==> config.mk <==
export PLATFORM = asap7
export DESIGN_NAME = sicaklik_monitor
export DESIGN_NICKNAME = d
export VERILOG_FILES = /design/src/rtl/sicaklik_monitor.sv
export SDC_FILE = /design/constraint.sdc
export NUM_CORES = 1
export LEC_CHECK = 0
export BUFFER_PORTS_ARGS = -buffer_cell BUFx2_ASAP7_75t_R
export CAP_MARGIN = 20
export CORE_MARGIN = 2
export CORE_UTILIZATION = 45
export CORNER = TC
export CTS_CLUSTER_DIAMETER = 8
export DETAILED_ROUTE_END_ITERATION = 12
export PLACE_DENSITY = 0.66
export SYNTH_ARGS = -nofsm -noshare
export SYNTH_HDL_FRONTEND = slang
export SYNTH_SLANG_ARGS = --single-unit
==> constraint.sdc <==
# times in ps, capacitances in fF
create_clock -name clk -period 640 [get_ports clk]
set_clock_uncertainty 20 [all_clocks]
set_input_delay 64 -clock clk [delete_from_list [all_inputs] [get_ports clk]]
set_output_delay 64 -clock clk [all_outputs]
set_load 2 [all_outputs]
==> src/rtl/sicaklik_monitor.sv <==
// rtl/sicaklik_monitor.sv - temperature smoothing, min/max tracking and over-temperature alarm
//
// Consumes one signed 8-bit degC word per sicaklik_valid strobe, keeps a
// power-of-two moving average, tracks raw min/max and drives a hysteresis
// alarm with persistence filtering.
//
// Ports:
//   clk             in   system clock
//   reset_count     in   asynchronous active-high reset
//   sicaklik_i      in   [7:0] signed temperature sample
//   sicaklik_valid  in   one-cycle strobe qualifying sicaklik_i
//   clear_minmax    in   one-cycle strobe restarting min/max tracking
//   avg_o           out  [7:0] signed moving average
//   avg_valid       out  one-cycle pulse when avg_o is updated
//   min_o           out  [7:0] smallest raw sample since reset/clear
//   max_o           out  [7:0] largest raw sample since reset/clear
//   alarm_o         out  over-temperature level
//   alarm_rise      out  one-cycle pulse on alarm_o rising

module sicaklik_monitor #(
  parameter int                AVG_LOG2 = 3,
  parameter logic signed [7:0] HI_TH    = 8'sd70,
  parameter logic signed [7:0] LO_TH    = 8'sd65,
  parameter int                PERSIST  = 3
) (
  input  logic       clk,
  input  logic       reset_count,
  input  logic [7:0] sicaklik_i,
  input  logic       sicaklik_valid,
  input  logic       clear_minmax,
  output logic [7:0] avg_o,
  output logic       avg_valid,
  output logic [7:0] min_o,
  output logic [7:0] max_o,
  output logic       alarm_o,
  output logic       alarm_rise
);

  localparam int                 N       = 1 << AVG_LOG2;
  localparam int                 SW      = 8 + AVG_LOG2;
  localparam logic [AVG_LOG2:0]  FILL_N  = (AVG_LOG2 + 1)'(N);
  localparam logic [3:0]         PERSIST_C = 4'(PERSIST);

  localparam logic [0:0] ST_NORMAL = 1'b0;
  localparam logic [0:0] ST_ALARM  = 1'b1;

  // ---------------------------------------------------------------------------
  // Moving average
  // ---------------------------------------------------------------------------
  logic [7:0]           sample_mem [N];
  logic [AVG_LOG2-1:0]  wptr;
  logic [AVG_LOG2:0]    fill;
  logic signed [SW-1:0] sum;
  logic                 avg_pend;

  logic signed [SW-1:0] sample_ext;
  logic signed [SW-1:0] old_ext;
  logic                 fill_after_full;

  assign sample_ext = {{AVG_LOG2{sicaklik_i[7]}}, sicaklik_i};
  assign old_ext    = {{AVG_LOG2{sample_mem[wptr][7]}}, sample_mem[wptr]};

  // True when the buffer holds N samples once this strobe is absorbed.
  assign fill_after_full = (fill == FILL_N) || (fill == FILL_N - 1'b1);

  always_ff @(posedge clk or posedge reset_count) begin
    if (reset_count) begin
      for (int i = 0; i < N; i++) begin
        sample_mem[i] <= '0;
      end
      wptr     <= '0;
      fill     <= '0;
      sum      <= '0;
      avg_pend <= 1'b0;
    end else begin
      avg_pend <= sicaklik_valid && fill_after_full;
      if (sicaklik_valid) begin
        // Drop the oldest sample from the window and add the new one.
        sum              <= sum + sample_ext - old_ext;
        sample_mem[wptr] <= sicaklik_i;
        wptr             <= wptr + 1'b1;
        if (fill != FILL_N) begin
          fill <= fill + 1'b1;
        end
      end
    end
  end

  // Arithmetic right shift by AVG_LOG2 is just the upper 8 bits of the sum;
  // the mean of N 8-bit values always fits, and dropping low bits floors.
  always_ff @(posedge clk or posedge reset_count) begin
    if (reset_count) begin
      avg_o     <= '0;
      avg_valid <= 1'b0;
    end else begin
      avg_valid <= avg_pend;
      if (avg_pend) begin
        avg_o <= sum[SW-1:AVG_LOG2];
      end
    end
  end

  // ---------------------------------------------------------------------------
  // Raw min / max
  // ---------------------------------------------------------------------------
  logic have_sample;

  always_ff @(posedge clk or posedge reset_count) begin
    if (reset_count) begin
      min_o       <= '0;
      max_o       <= '0;
      have_sample <= 1'b0;
    end else begin
      if (sicaklik_valid) begin
        have_sample <= 1'b1;
        // A clear coinciding with a sample makes that sample the new baseline.
        if (clear_minmax || !have_sample) begin
          min_o <= sicaklik_i;
          max_o <= sicaklik_i;
        end else begin
          if ($signed(sicaklik_i) < $signed(min_o)) begin
            min_o <= sicaklik_i;
          end
          if ($signed(sicaklik_i) > $signed(max_o)) begin
            max_o <= sicaklik_i;
          end
        end
      end else if (clear_minmax) begin
        // Outputs hold their stale values until the next sample reloads them.
        have_sample <= 1'b0;
      end
    end
  end

  // ---------------------------------------------------------------------------
  // Over-temperature alarm
  // ---------------------------------------------------------------------------
  logic [0:0]       state;
  logic [3:0]       cnt;
  logic [3:0]       cnt_inc;
  logic signed [7:0] avg_s;
  logic             hi_hit;
  logic             lo_hit;

  assign avg_s   = avg_o;
  assign hi_hit  = (avg_s >= HI_TH);
  assign lo_hit  = (avg_s <= LO_TH);
  assign cnt_inc = cnt + 4'd1;
  assign alarm_o = (state == ST_ALARM);

  always_ff @(posedge clk or posedge reset_count) begin
    if (reset_count) begin
      state      <= ST_NORMAL;
      cnt        <= '0;
      alarm_rise <= 1'b0;
    end else begin
      alarm_rise <= 1'b0;
      if (avg_valid) begin
        case (state)
          ST_NORMAL: begin
            if (hi_hit) begin
              if (cnt_inc == PERSIST_C) begin
                state      <= ST_ALARM;
                cnt        <= '0;
                alarm_rise <= 1'b1;
              end else begin
                cnt <= cnt_inc;
              end
            end else begin
              cnt <= '0;
            end
          end
          default: begin
            if (lo_hit) begin
              if (cnt_inc == PERSIST_C) begin
                state <= ST_NORMAL;
                cnt   <= '0;
              end else begin
                cnt <= cnt_inc;
              end
            end else begin
              cnt <= '0;
            end
          end
        endcase
      end
    end
  end

endmodule

Word-level counts from Yosys, hierarchy flattened. Cells that the tools add are included.

Add/subtract/negate cells: 5. Magnitude comparators: 6. Bitwise operators: 1. Equal/unequal tests: 4. Muxes and demuxes: 23. Reductions and logical operators: 11.

Operator list (count): $bwmux 64 (1); $mux 8 (7); $bmux 8 s3 (1); $demux 8 s3 (1); $mux 4 (4); $add 11x8->11 (1); $sub 11x8->11 (1); $mux 1 (9); $add 4x1->4 const B (2); $ge 8x8->1 const B (1); $gt 8x8->1 (1); $le 8x8->1 const B (1); $lt 8x8->1 (1); $reduce_and 2->1 (3); $reduce_bool 2->1 (3); $eq 4x2->1 const B (1); $eq 4x3->1 const B (1); $eq 4x4->1 const B (1); $ge 4x4->1 const B (1); $lt 4x1->1 const B (1); $ne 4x4->1 const B (1); $not 3->4 (1); $add 3x1->3 const B (1); $logic_and 1x1->1 (2); other kinds (2) (3).

Output and inout port bits: 27. Logic and storage cells: 70. Register bits after elaboration: 115. Bits of input ports: 12.

Longest topological paths before layout. Gate-level depths: netlist of the first run.

Word-level depth: 6. Mapped depth: 17. Mapped depth without buffers: 15.

Worst setup path before layout of the first run. No wires, ideal clock.

Kind: register -> register. From: register wptr[1]. To: register sum[10]. Required time: 595.9 ps. Arrival time: 614.4 ps. Cell stages (with the launch flop): 16. Path buffers: 3. Setup slack: -18.5 ps. Clock period less this slack: 658.5 ps. Setup time: 24.1 ps. Cells stage by stage: DFFASRHQNx1 > BUFx2 > BUFx2 > BUFx2 > OA211x2 > OR3x1 > OA21x2 > FAx1 > AO22x1 > AO221x1 > AO21x1 > OA211x2 > OA21x2 > OR5x1 > AND3x1 > XNOR2x1.

Word-level cells in the longest chain between the ends: 5.

Ends and longest elaborated chain: start: declaration (line 51) `logic [AVG_LOG2-1:0] wptr;`; start signal: assignment (line 81) `wptr <= wptr + 1'b1;`; $not 3->4 (not written as such) (line 61) `assign old_ext = {{AVG_LOG2{sample_mem[wptr][7]}}, sample_mem[wptr]};`; $bmux 8 s3 (line 61); $mux 8 (not written as such) (2 in series) (line 61); $sub 11x8->11 (line 79) `sum <= sum + sample_ext - old_ext;`; end signal: assignment (line 79); end: declaration (line 53) `logic signed [SW-1:0] sum;`.

Every way passes these cells. The select of a mux whose other input is x is not followed. A chain may end at the register's enable or synchronous reset.

Worst setup path in the final report of the first run.
From: register wptr[0]. To: register sum[10].

The elaborated chain is that of the path after synthesis.

==> metrics.md, run 1 <==
| Metric | Value |
|---|---|
| Initial Util | `0.458` |
| Area of the multi-input gates | `47.6 sq um` |
| Synth Instances | `699` |
| Die area | `352 sq um` |
| Iter 0 DRT Violations | `191` |
| Fillcell total | `1125` |
| Count leader, synth | `NAND2x1` |
| Commonest cells in the synthesized netlist | `117 x NAND2x1, 115 x DFFASRHQNx1, 94 x OA21x2` |
| Post-route ant nets | `0` |
| Drt pass-1 iters | `4` |
| Drt wl/cell | `2.07 microns` |
| Placement Setup Slack | `-11.3 ps` |
| Total Routing Usage GR | `0.0706` |
| Chip Height | `18.8 microns` |
| Final hold violation count | `0` |
| Worst EP arrival | `664 ps` |
| Final-report setup violation count | `0` |
| Register area | `43.6 sq um` |
| Count of boundary I/O pins | `39` |
| Pwr per Cell Area | `14400 nW/um^2` |
| Routed vias/inst | `6.97` |
| Worst-Skew Late Latency | `85 ps` |
| Num CTS Buffers | `17` |
| Top FF cell, synth | `DFFASRHQNx1` |
| Maximum Capacitance Violations | `0` |
| Critical Path Sink Type | `register` |
| Hpwl dp | `1450 microns` |
| Post-synthesis adder-cell area fraction | `0.0315` |
| H-tree Lvls | `4` |
| Final Max Tran Viols | `0` |
| Diode count | `0` |
| Post-synth top area share | `0.444` |
| Simple-Gate Fraction of Synth Area | `0.179` |
| Worst path required time | `683 ps` |
| Clk buf depth | `2` |
| Max VDD drop | `0.00641 V` |
| Post-synthesis compound-gate area fraction | `0.240` |
| FP Rows | `54` |
| Xor/xnor share of the synthesized area | `0.0345` |
| Clk sink count | `115` |
| Setup_tns | `0 ps` |
| Area leader, netlist | `DFFASRHQNx1` |
| Tcrit/Tclk final | `0.970` |
| Min cycle time layout | `621 ps` |
| Root buffer cell | `BUFx4` |
| Sequential area share after synthesis | `0.444` |
| HP Class | `in2async` |
| CP Launch Type | `register` |
| Largest net degree at the start of global routing | `48` |
| Synth unique cells | `35` |
| Area grow syn2layout | `16.1%` |
| Routed vias | `6783` |
| Final WS setup | `19.1 ps` |
| Status | `finished, final reports clean` |
| LEAKAGE | `75.4 nW` |
| Flops & latches, synth | `115` |
| Layout net count | `874` |
| Worst slew pin tran | `177 ps` |
| Grt total ovfl | `0` |
| CTS tree | `built` |
| Die X | `18.8 microns` |
| Residual DRC | `0` |
| Final Util | `0.532` |
| Yosys Warn Count | `1` |
| Post_cts resized | `0` |
| Post-Syn Area | `98.2 sq um` |
| Number of global-route vias before repair | `6188` |
| Avg Inst Size Synth | `0.140 sq um` |
| Core Region | `214 sq um` |
| Synth top area cells | `DFFASRHQNx1 44%, NAND2x1 10%, OA21x2 9.8%` |
| First-pass GRT wire length | `3200 microns` |
| Max-slew headroom | `0.446` |
| Final wirelength | `2010 microns` |
| Crit Path Class | `reg2reg` |
| CTS clk-pin slew, worst paths | `14 ps` |
| GPL Wtd Cong | `0.583` |
| CP max FO | `8` |
| Port Buffers | `38` |
| Main combinational cell family by area after synthesis | `compound AO/OA/AOI/OAI gates` |
| Fmax | `1610 MHz` |
| Async set or reset register ratio after synthesis | `1.00` |
| Fraction of layout cells with a size suffix above 1 | `0.343` |
## kinds of logic (layout without fill, tap and decap cells)
group / count (synthesis) / after routing
AO/OA/AOI/OAI: 220 / 220
AND/OR/NAND/NOR: 197 / 197
buffers and inverters: 127 / 179
flip-flops: 115 / 115
XOR/XNOR: 21 / 21
adder cells (fa/ha/maj): 18 / 18
other: 1 / 115
## per-stage QoR
stage               area [sq um]  cells  hold WS [ps]  power (mW)
floorplan                    103    813          37.4        1.26
global placement             107    926          39.0        1.34
detailed placement           108    927          39.5        1.36
CTS                          113    965          4.14        1.62
global route                 114    973         0.929        1.70
finish                       114    973          1.96        1.64
## timing repair
| item | 4_1_cts | 5_1_grt |
|---|---|---|
| hold buffers | 2 | 0 |
| pin swaps | 1 | 3 |
| hold endpoints to repair | 35 | 0 |
| setup buffers | 4 | 8 |
| setup endpoints to repair | 1 | 1 |
## area by class of cell
class,instances,share of cell area
multi-input cells,456,0.417
flip-flops and latches,115,0.383
repair buffers,68,0.0522
tie cells,115,0.0441
clock buffers,22,0.0380
inverters,79,0.0306
well taps,108,0.0276
clock inverters,10,0.00742
## critical path: stages, from the launching register on
cell and delay [ps]:
DFFASRHQNx1 71, INVx1 33, OA211x2 49, OR3x1 29, OA21x2 21, FAx1 81, INVx1 27, FAx1 30
AO21x1 31, AO221x1 37, AO21x1 25, OA211x2 38, OA21x2 28, OR5x1 46, AND3x1 21, XNOR2x1 12
## path summary, 6_finish.rpt
check	cells after the start	endpoint	slack, ps	startpoint
max	15	sum[10]	19	wptr[0]
min reg2reg	1	cnt[3]	39	cnt[3]
min in group clk	4	have_sample	8	clear_minmax
min	3	sample_mem[8]	2	reset_count
max in group asynchronous	4	max_o[5]	490	reset_count
max reg2reg	15	sum[10]	19	wptr[0]
## per-layer routing
metal  part of all wire  global-route usage  routed length (microns)  up-vias
M1                    -                   -                        -     2504
M2                 0.38               0.163                      769     3892
M3                 0.52               0.145                     1050      341
M4                0.078              0.0197                      156       46
M5                0.019              0.0152                       39        0
M6                    0                   0                        0        0
M7                    0                   0                        0        -
## cell usage in the layout (no fill, tap or decap), drive strengths merged
cell / synthesis / routed
DFFASRHQN: 115 / 115
OA21: 94 / 94
AO221: 6 / 6
MAJ: 8 / 8
AO32: 2 / 2
NAND3: 2 / 2
OAI21: 15 / 15
OR5: 1 / 1
FA: 10 / 10
AND5: 1 / 1
OR2: 18 / 18
AND4: 2 / 2
NOR2: 7 / 7
OA211: 40 / 40
XOR2: 6 / 6
XNOR2: 15 / 15
INV: 79 / 89
AND3: 10 / 10
AO222: 1 / 1
NAND2: 117 / 117
AOI22: 2 / 2
AOI221: 1 / 1
AND2: 11 / 11
BUF: 48 / 90
OA22: 3 / 3
AO22: 3 / 3
AOI211: 2 / 2
TIEHI: 1 / 115
AOI21: 4 / 4
AO21: 47 / 47
OR4: 4 / 4
OR3: 24 / 24
## registers in the layout (all words and copies together), names as in the netlist
register	count
cnt	4
sum	11
have_sample	1
avg_pend	1
fill	4
alarm_o	1
sample_mem	64
min_o	8
alarm_rise	1
max_o	8
avg_valid	1
avg_o	8
wptr	3
## power breakdown
part / internal [mW] / total [mW] / switching (mW)
registers: 0.343 / 0.427 / 0.0835
logic: 0.537 / 0.973 / 0.436
clock network: 0.146 / 0.242 / 0.0963
Note: power is estimated with default switching activity, not from simulation.
==> run 2, diff against run 1 <==
- CORE_UTILIZATION: 45 -> 30
- PLACE_DENSITY: 0.66 -> unset
==> run 2 against run 1 <==
  * Total power decreased by 1.7%
  * Sequential power about the same
  * Largest cell class unchanged
  * Final area decreased by 0.15%
  * First-iteration DRC count decreased by 23%
==> metrics.md, run 2 (synthesis gave the netlist of run 1 again) <==
| Metric | Value |
|---|---|
| Residual DRC | `0` |
| Biggest register | `sample_mem` |
| Status | `finished, final reports clean` |
| Port Buffers | `38` |
| CTS clk-pin slew, worst paths | `15 ps` |
| Post-route ant nets | `0` |
| Routed vias | `6662` |
| Hold slack final | `5.90 ps` |
| Fillcell total | `1519` |
| Final-report setup violation count | `0` |
| Worst flop-to-flop path endpoint | `sum[10]` |
| Largest regs | `sample_mem: 64 flops, sum: 11 flops` |
| RR Startpoint | `wptr[1]` |
| H-tree Lvls | `4` |
| FP Rows | `66` |
| Core Region | `321 sq um` |
| Iter 0 DRT Violations | `147` |
| LEAKAGE | `74.2 nW` |
| Worst EP arrival | `671 ps` |
| Pwr per Cell Area | `14200 nW/um^2` |
| Num CTS Buffers | `17` |
| Drt wl/cell | `2.08 microns` |
| Cell Int Power | `1.01 mW` |
| Reg2reg setup slack | `12 ps` |
| Die X | `22.1 microns` |
| Die area | `488 sq um` |
| Layout net count | `867` |
| Clk buf depth | `2` |
| Routed vias/inst | `6.73` |
| Max-slew headroom | `0.347` |
| Worst-case reg-to-reg path depth | `16` |
| Area grow syn2layout | `15.9%` |
| M4 wire length | `157 microns` |
| Most frequent cells in the layout | `117 x NAND2x1, 115 x DFFASRHQNx1, 115 x TIEHIx1, 94 x OA21x2, 78 x INVx1` |
| Hpwl dp | `1420 microns` |
| Dpl cell area | `108 sq um` |
| Final wirelength | `2060 microns` |
| Chip Height | `22.1 microns` |
| Diode count | `0` |
| Worst path required time | `683 ps` |
| Count of boundary I/O pins | `39` |
| First-pass GRT wire length | `3170 microns` |
| Psw | `0.607 mW` |
| Tcrit/Tclk final | `0.982` |
| Clock power share | `0.151` |
| Routed wl M3 | `994 microns` |
| HP Class | `in2async` |
| Drt pass-1 iters | `3` |
| Total Routing Usage GR | `0.0511` |
| Wl on M2 | `865 microns` |
| CP max FO | `17` |
| Clk sink count | `115` |
| Net Sw Frac | `0.376` |
| Fmax | `1590 MHz` |
| Initial Util | `0.305` |
| Grt total ovfl | `0` |
| CP Launch Type | `register` |
| Final hold violation count | `0` |
| Maximum Capacitance Violations | `0` |
| Leading cell type in the layout, fill and taps excluded | `NAND2x1` |
| Final Max Tran Viols | `0` |
| Worst-Skew Late Latency | `86 ps` |
| Fraction of layout cells with a size suffix above 1 | `0.338` |
| CTS tree | `built` |
| Finished Cell Area | `114 sq um` |
| Max VDD drop | `0.00357 V` |
| GPL Wtd Cong | `0.549` |
| Largest register FFs | `64` |
| Root buffer cell | `BUFx4` |
| Flop pwr share | `0.264` |
| Crit Path Class | `reg2reg` |
| Combinational Power Share | `0.585` |
| Largest net degree at the start of global routing | `97` |
| Worst slew pin tran | `209 ps` |
| Min cycle time layout | `628 ps` |
| Number of global-route vias before repair | `5884` |
| Critical Path Sink Type | `register` |
-- run 2: what timing repair did --
item / CTS / global route
setup endpoints to repair: 0 / 1
setup buffers: 0 / 6
endpoints found under the hold margin: 20 / 0
hold buffers: 3 / 0
gates resized for setup: 0 / 0
-- run 2: layout make-up --
cell class / instances / area [sq um] / share of cell area
Tie cell: 115 / 5.03 / 0.0442
Inverter: 79 / 3.48 / 0.0306
Clock buffer: 22 / 4.30 / 0.0378
Multi-Input combinational cell: 456 / 47.6 / 0.418
Timing Repair Buffer: 61 / 5.09 / 0.0447
Tap cell: 132 / 3.85 / 0.0338
Clock inverter: 10 / 0.860 / 0.00756
Sequential cell: 115 / 43.6 / 0.383
-- run 2: power groups by stage --
stage	clock network (mW)	registers, mW	logic [mW]
6_report	0.243	0.426	0.944
5_1_grt	0.253	0.433	0.988
4_1_cts	0.245	0.427	0.924
2_1_floorplan	0	0.418	0.842
3_5_place_dp	0	0.430	0.922
3_3_place_gp	0	0.432	0.915
-- run 2: worst max-delay path, cell delays in order (launching register included) --
cell         delay [ps]
DFFASRHQNx1          58
BUFx6f               28
BUFx6f               27
NAND2x1              11
OA211x2              36
AO21x1               24
OA21x2               28
FAx1                103
BUFx3                35
OA22x2               26
AO221x1              37
AO21x1               24
OA211x2              38
OA21x2               27
OR5x1                46
AND3x1               22
XNOR2x1              12
-- run 2: how the worst max path moves through the flow --
| stage | cells after the start | endpoint | start | slack [ps] |
|---|---|---|---|---|
| detailed placement | 15 | sum[10] | wptr[1] | 2 |
| global route | 16 | sum[10] | wptr[1] | -0.5 |
| global placement | 15 | sum[10] | wptr[1] | 9 |
| CTS | 15 | sum[10] | wptr[1] | 3 |
| finish | 16 | sum[10] | wptr[1] | 12 |
| floorplan | 15 | sum[10] | wptr[1] | 3 |
-- run 2: layer usage --
metal,track usage,vias up,share of wire
M7,0,-,0
M6,0,0,0
M5,0.0128,0,0.021
M4,0.0134,41,0.076
M3,0.0977,313,0.48
M2,0.125,3819,0.42
M1,-,2489,-
-- run 2: stage by stage --
step | power [mW] | setup slack (ps) | utilization | instances | setup TNS (ps)
floorplan | 1.26 | 2.51 | - | 813 | 0
global placement | 1.35 | 9.38 | 0.336 | 949 | 0
detailed placement | 1.35 | 2.23 | 0.336 | 949 | 0
CTS | 1.60 | 2.64 | 0.352 | 984 | 0
global route | 1.67 | -0.515 | 0.354 | 990 | -0.515
finish | 1.61 | 11.8 | 0.354 | 990 | 0
==> run 3, diff against run 2 <==
- CELL_PAD_IN_SITES_DETAIL_PLACEMENT: unset -> 0
- CELL_PAD_IN_SITES_GLOBAL_PLACEMENT: unset -> 1
- PLACE_DENSITY_LB_ADDON: unset -> 0.1
==> run 3 against run 2 <==
  * Fmax rose by 2.0%
  * Register-to-register slack improved by 12 ps
  * Final cell count rose by 0.81%
  * Via count rose by 0.87%
  * Final area rose by 1.2%
  * Clock-buffer cell count fell by 3
  * Sequential share of layout area fell by 0.44 points
  * Combinational power rose by 2%
  * First-iteration DRC count rose by 10%
  * Non-clock buffer count rose by 8
  * Hold slack improved by 1.6 ps
  * Routed wire length rose by 8.6%
  * Critical path type unchanged
==> metrics.md, run 3 (synthesis gave the netlist of run 1 again) <==
| Metric | Value |
|---|---|
| Routed vias | `6720` |
| Crit-path slowest cell | `FAx1` |
| Worst-Skew Late Latency | `85 ps` |
| Crit Path Class | `reg2reg` |
| Die area | `488 sq um` |
| CTS clk-pin slew, worst paths | `15 ps` |
| Grt total ovfl | `0` |
| Routed vias/inst | `6.73` |
| Max-slew headroom | `0.491` |
| Worst path cell trace | `BUFx10, NAND2x1, OA211x2, OR3x1, OA21x2, FAx1, INVx1, FAx1, AO21x1, AO221x1, AO21x1, OA211x2, OA21x2, OR5x1, AND3x1, XNOR2x1` |
| Delay-heaviest family, CP | `compound AO/OA/AOI/OAI gates` |
| Total Routing Usage GR | `0.0559` |
| Largest regs | `sample_mem: 64 flops, sum: 11 flops` |
| Final-report setup violation count | `0` |
| Core Region | `321 sq um` |
| Status | `finished, final reports clean` |
| Final wirelength | `2240 microns` |
| LEAKAGE | `75.4 nW` |
| Num CTS Buffers | `17` |
| Unrepaired setup endpoints after global routing | `false` |
| Iter 0 DRT Violations | `162` |
| Fmax | `1620 MHz` |
| Reg2reg setup slack | `24 ps` |
| Chip Height | `22.1 microns` |
| Worst-case reg-to-reg path depth | `16` |
| Largest net degree at the start of global routing | `43` |
| Biggest register | `sample_mem` |
| Worst flop-to-flop path endpoint | `sum[10]` |
| Worst slew pin tran | `163 ps` |
| Worst EP arrival | `659 ps` |
| Worst path required time | `683 ps` |
| CP peak stage delay | `86 ps` |
| Fraction of layout cells with a size suffix above 1 | `0.345` |
| CP bufs+invs | `2` |
| Pwr per Cell Area | `14100 nW/um^2` |
| Max VDD drop | `0.00392 V` |
| Wl on M2 | `920 microns` |
| CTS tree | `built` |
| Routed wl M3 | `1140 microns` |
| Residual DRC | `0` |
| Drt pass-1 iters | `4` |
| Final hold violation count | `0` |
| Tcrit/Tclk final | `0.962` |
| Diode count | `0` |
| Pwr Total | `1.63 mW` |
| Clk buf depth | `2` |
| Critical Path Sink Type | `register` |
| First-pass GRT wire length | `3420 microns` |
| Hpwl dp | `1640 microns` |
| Fillcell total | `1573` |
| Min cycle time layout | `616 ps` |
| Port Buffers | `38` |
| FP Rows | `66` |
| CP max FO | `28` |
| RR Startpoint | `wptr[1]` |
| HP Class | `in2async` |
| Drt wl/cell | `2.24 microns` |
| Clk sink count | `115` |
| CP Launch Type | `register` |
| Crit path depth | `16` |
| H-tree Lvls | `4` |
| Final Max Tran Viols | `0` |
| Area grow syn2layout | `17.2%` |
| CP Launch Point | `wptr[1]` |
| Maximum Capacitance Violations | `0` |
| Leading cell type in the layout, fill and taps excluded | `NAND2x1` |
| Most frequent cells in the layout | `117 x NAND2x1, 115 x DFFASRHQNx1, 115 x TIEHIx1, 94 x OA21x2, 77 x INVx1` |
| M4 wire length | `125 microns` |
| Placed cell count | `955` |
| Count of boundary I/O pins | `39` |
| Non-filler cells, final | `998` |
| Initial Util | `0.305` |
| Root buffer cell | `BUFx4` |
| GPL Wtd Cong | `0.564` |
| Largest register FFs | `64` |
| Setup crit end | `sum[10]` |
| Die X | `22.1 microns` |
| Post-route ant nets | `0` |
| Layout net count | `875` |
| Number of global-route vias before repair | `6116` |
## run 3: worst min-delay path by stage
stage,end,startpoint,slack (ps)
detailed placement,cnt[3],cnt[3],41
global placement,cnt[3],cnt[3],39
global route,sum[4],reset_count,4
floorplan,cnt[3],cnt[3],37
finish,sum[4],reset_count,8
CTS,have_sample,clear_minmax,5
## run 3: repair_timing
| item | CTS | global route |
|---|---|---|
| resized for setup | 0 | 2 |
| endpoints found under the hold margin | 20 | 0 |
| setup buffers | 5 | 2 |
| hold buffers | 4 | 0 |
| pin swaps | 2 | 1 |
| endpoints found under the setup margin | 1 | 1 |
## run 3: stage by stage
stage / setup TNS, ps / setup slack (ps) / util / hold WS (ps) / cell area [sq um]
after floorplan: 0 / 2.51 / - / 37.4 / 103
after global placement: 0 / 1.19 / 0.336 / 39.2 / 108
after detailed placement: -8.32 / -8.32 / 0.338 / 41.2 / 109
after CTS: 0 / 3.10 / 0.357 / 5.48 / 115
after global routing: 0 / 2.36 / 0.358 / 3.50 / 115
final: 0 / 24.1 / 0.358 / 7.54 / 115
## run 3: worst reg2reg max path, stage delays in order (launching register included)
cell and delay (ps):
DFFASRHQNx1 59, BUFx10 35, NAND2x1 11, OA211x2 35
OR3x1 30, OA21x2 21, FAx1 87, INVx1 28
FAx1 29, AO21x1 31, AO221x1 37, AO21x1 25
OA211x2 38, OA21x2 28, OR5x1 46, AND3x1 22
XNOR2x1 12
## run 3: report_power, final
group	leakage [nW]	internal [mW]	switching, mW	total [mW]
logic	47.0	0.529	0.433	0.963
clock network	7.01	0.131	0.105	0.236
registers	21.4	0.343	0.0838	0.427
total	75.4	1.00	0.622	1.63
## run 3: routing by layer
metal  GRT usage  vias up  share of wire
M1             -     2505              -
M2         0.128     3902           0.41
M3         0.115      269           0.51
M4        0.0145       44          0.056
M5        0.0135        0          0.022
M6             0        0              0
M7             0        -              0
## run 3: final cells by class
cell class	instances	area [sq um]	area share
Clock buffer	19	3.75	0.0326
Clock inverter	13	1.62	0.0141
Inverter	79	3.50	0.0304
Multi-Input combinational cell	456	47.6	0.413
Sequential cell	115	43.6	0.379
Tap cell	132	3.85	0.0334
Tie cell	115	5.03	0.0437
Timing Repair Buffer	69	6.18	0.0537
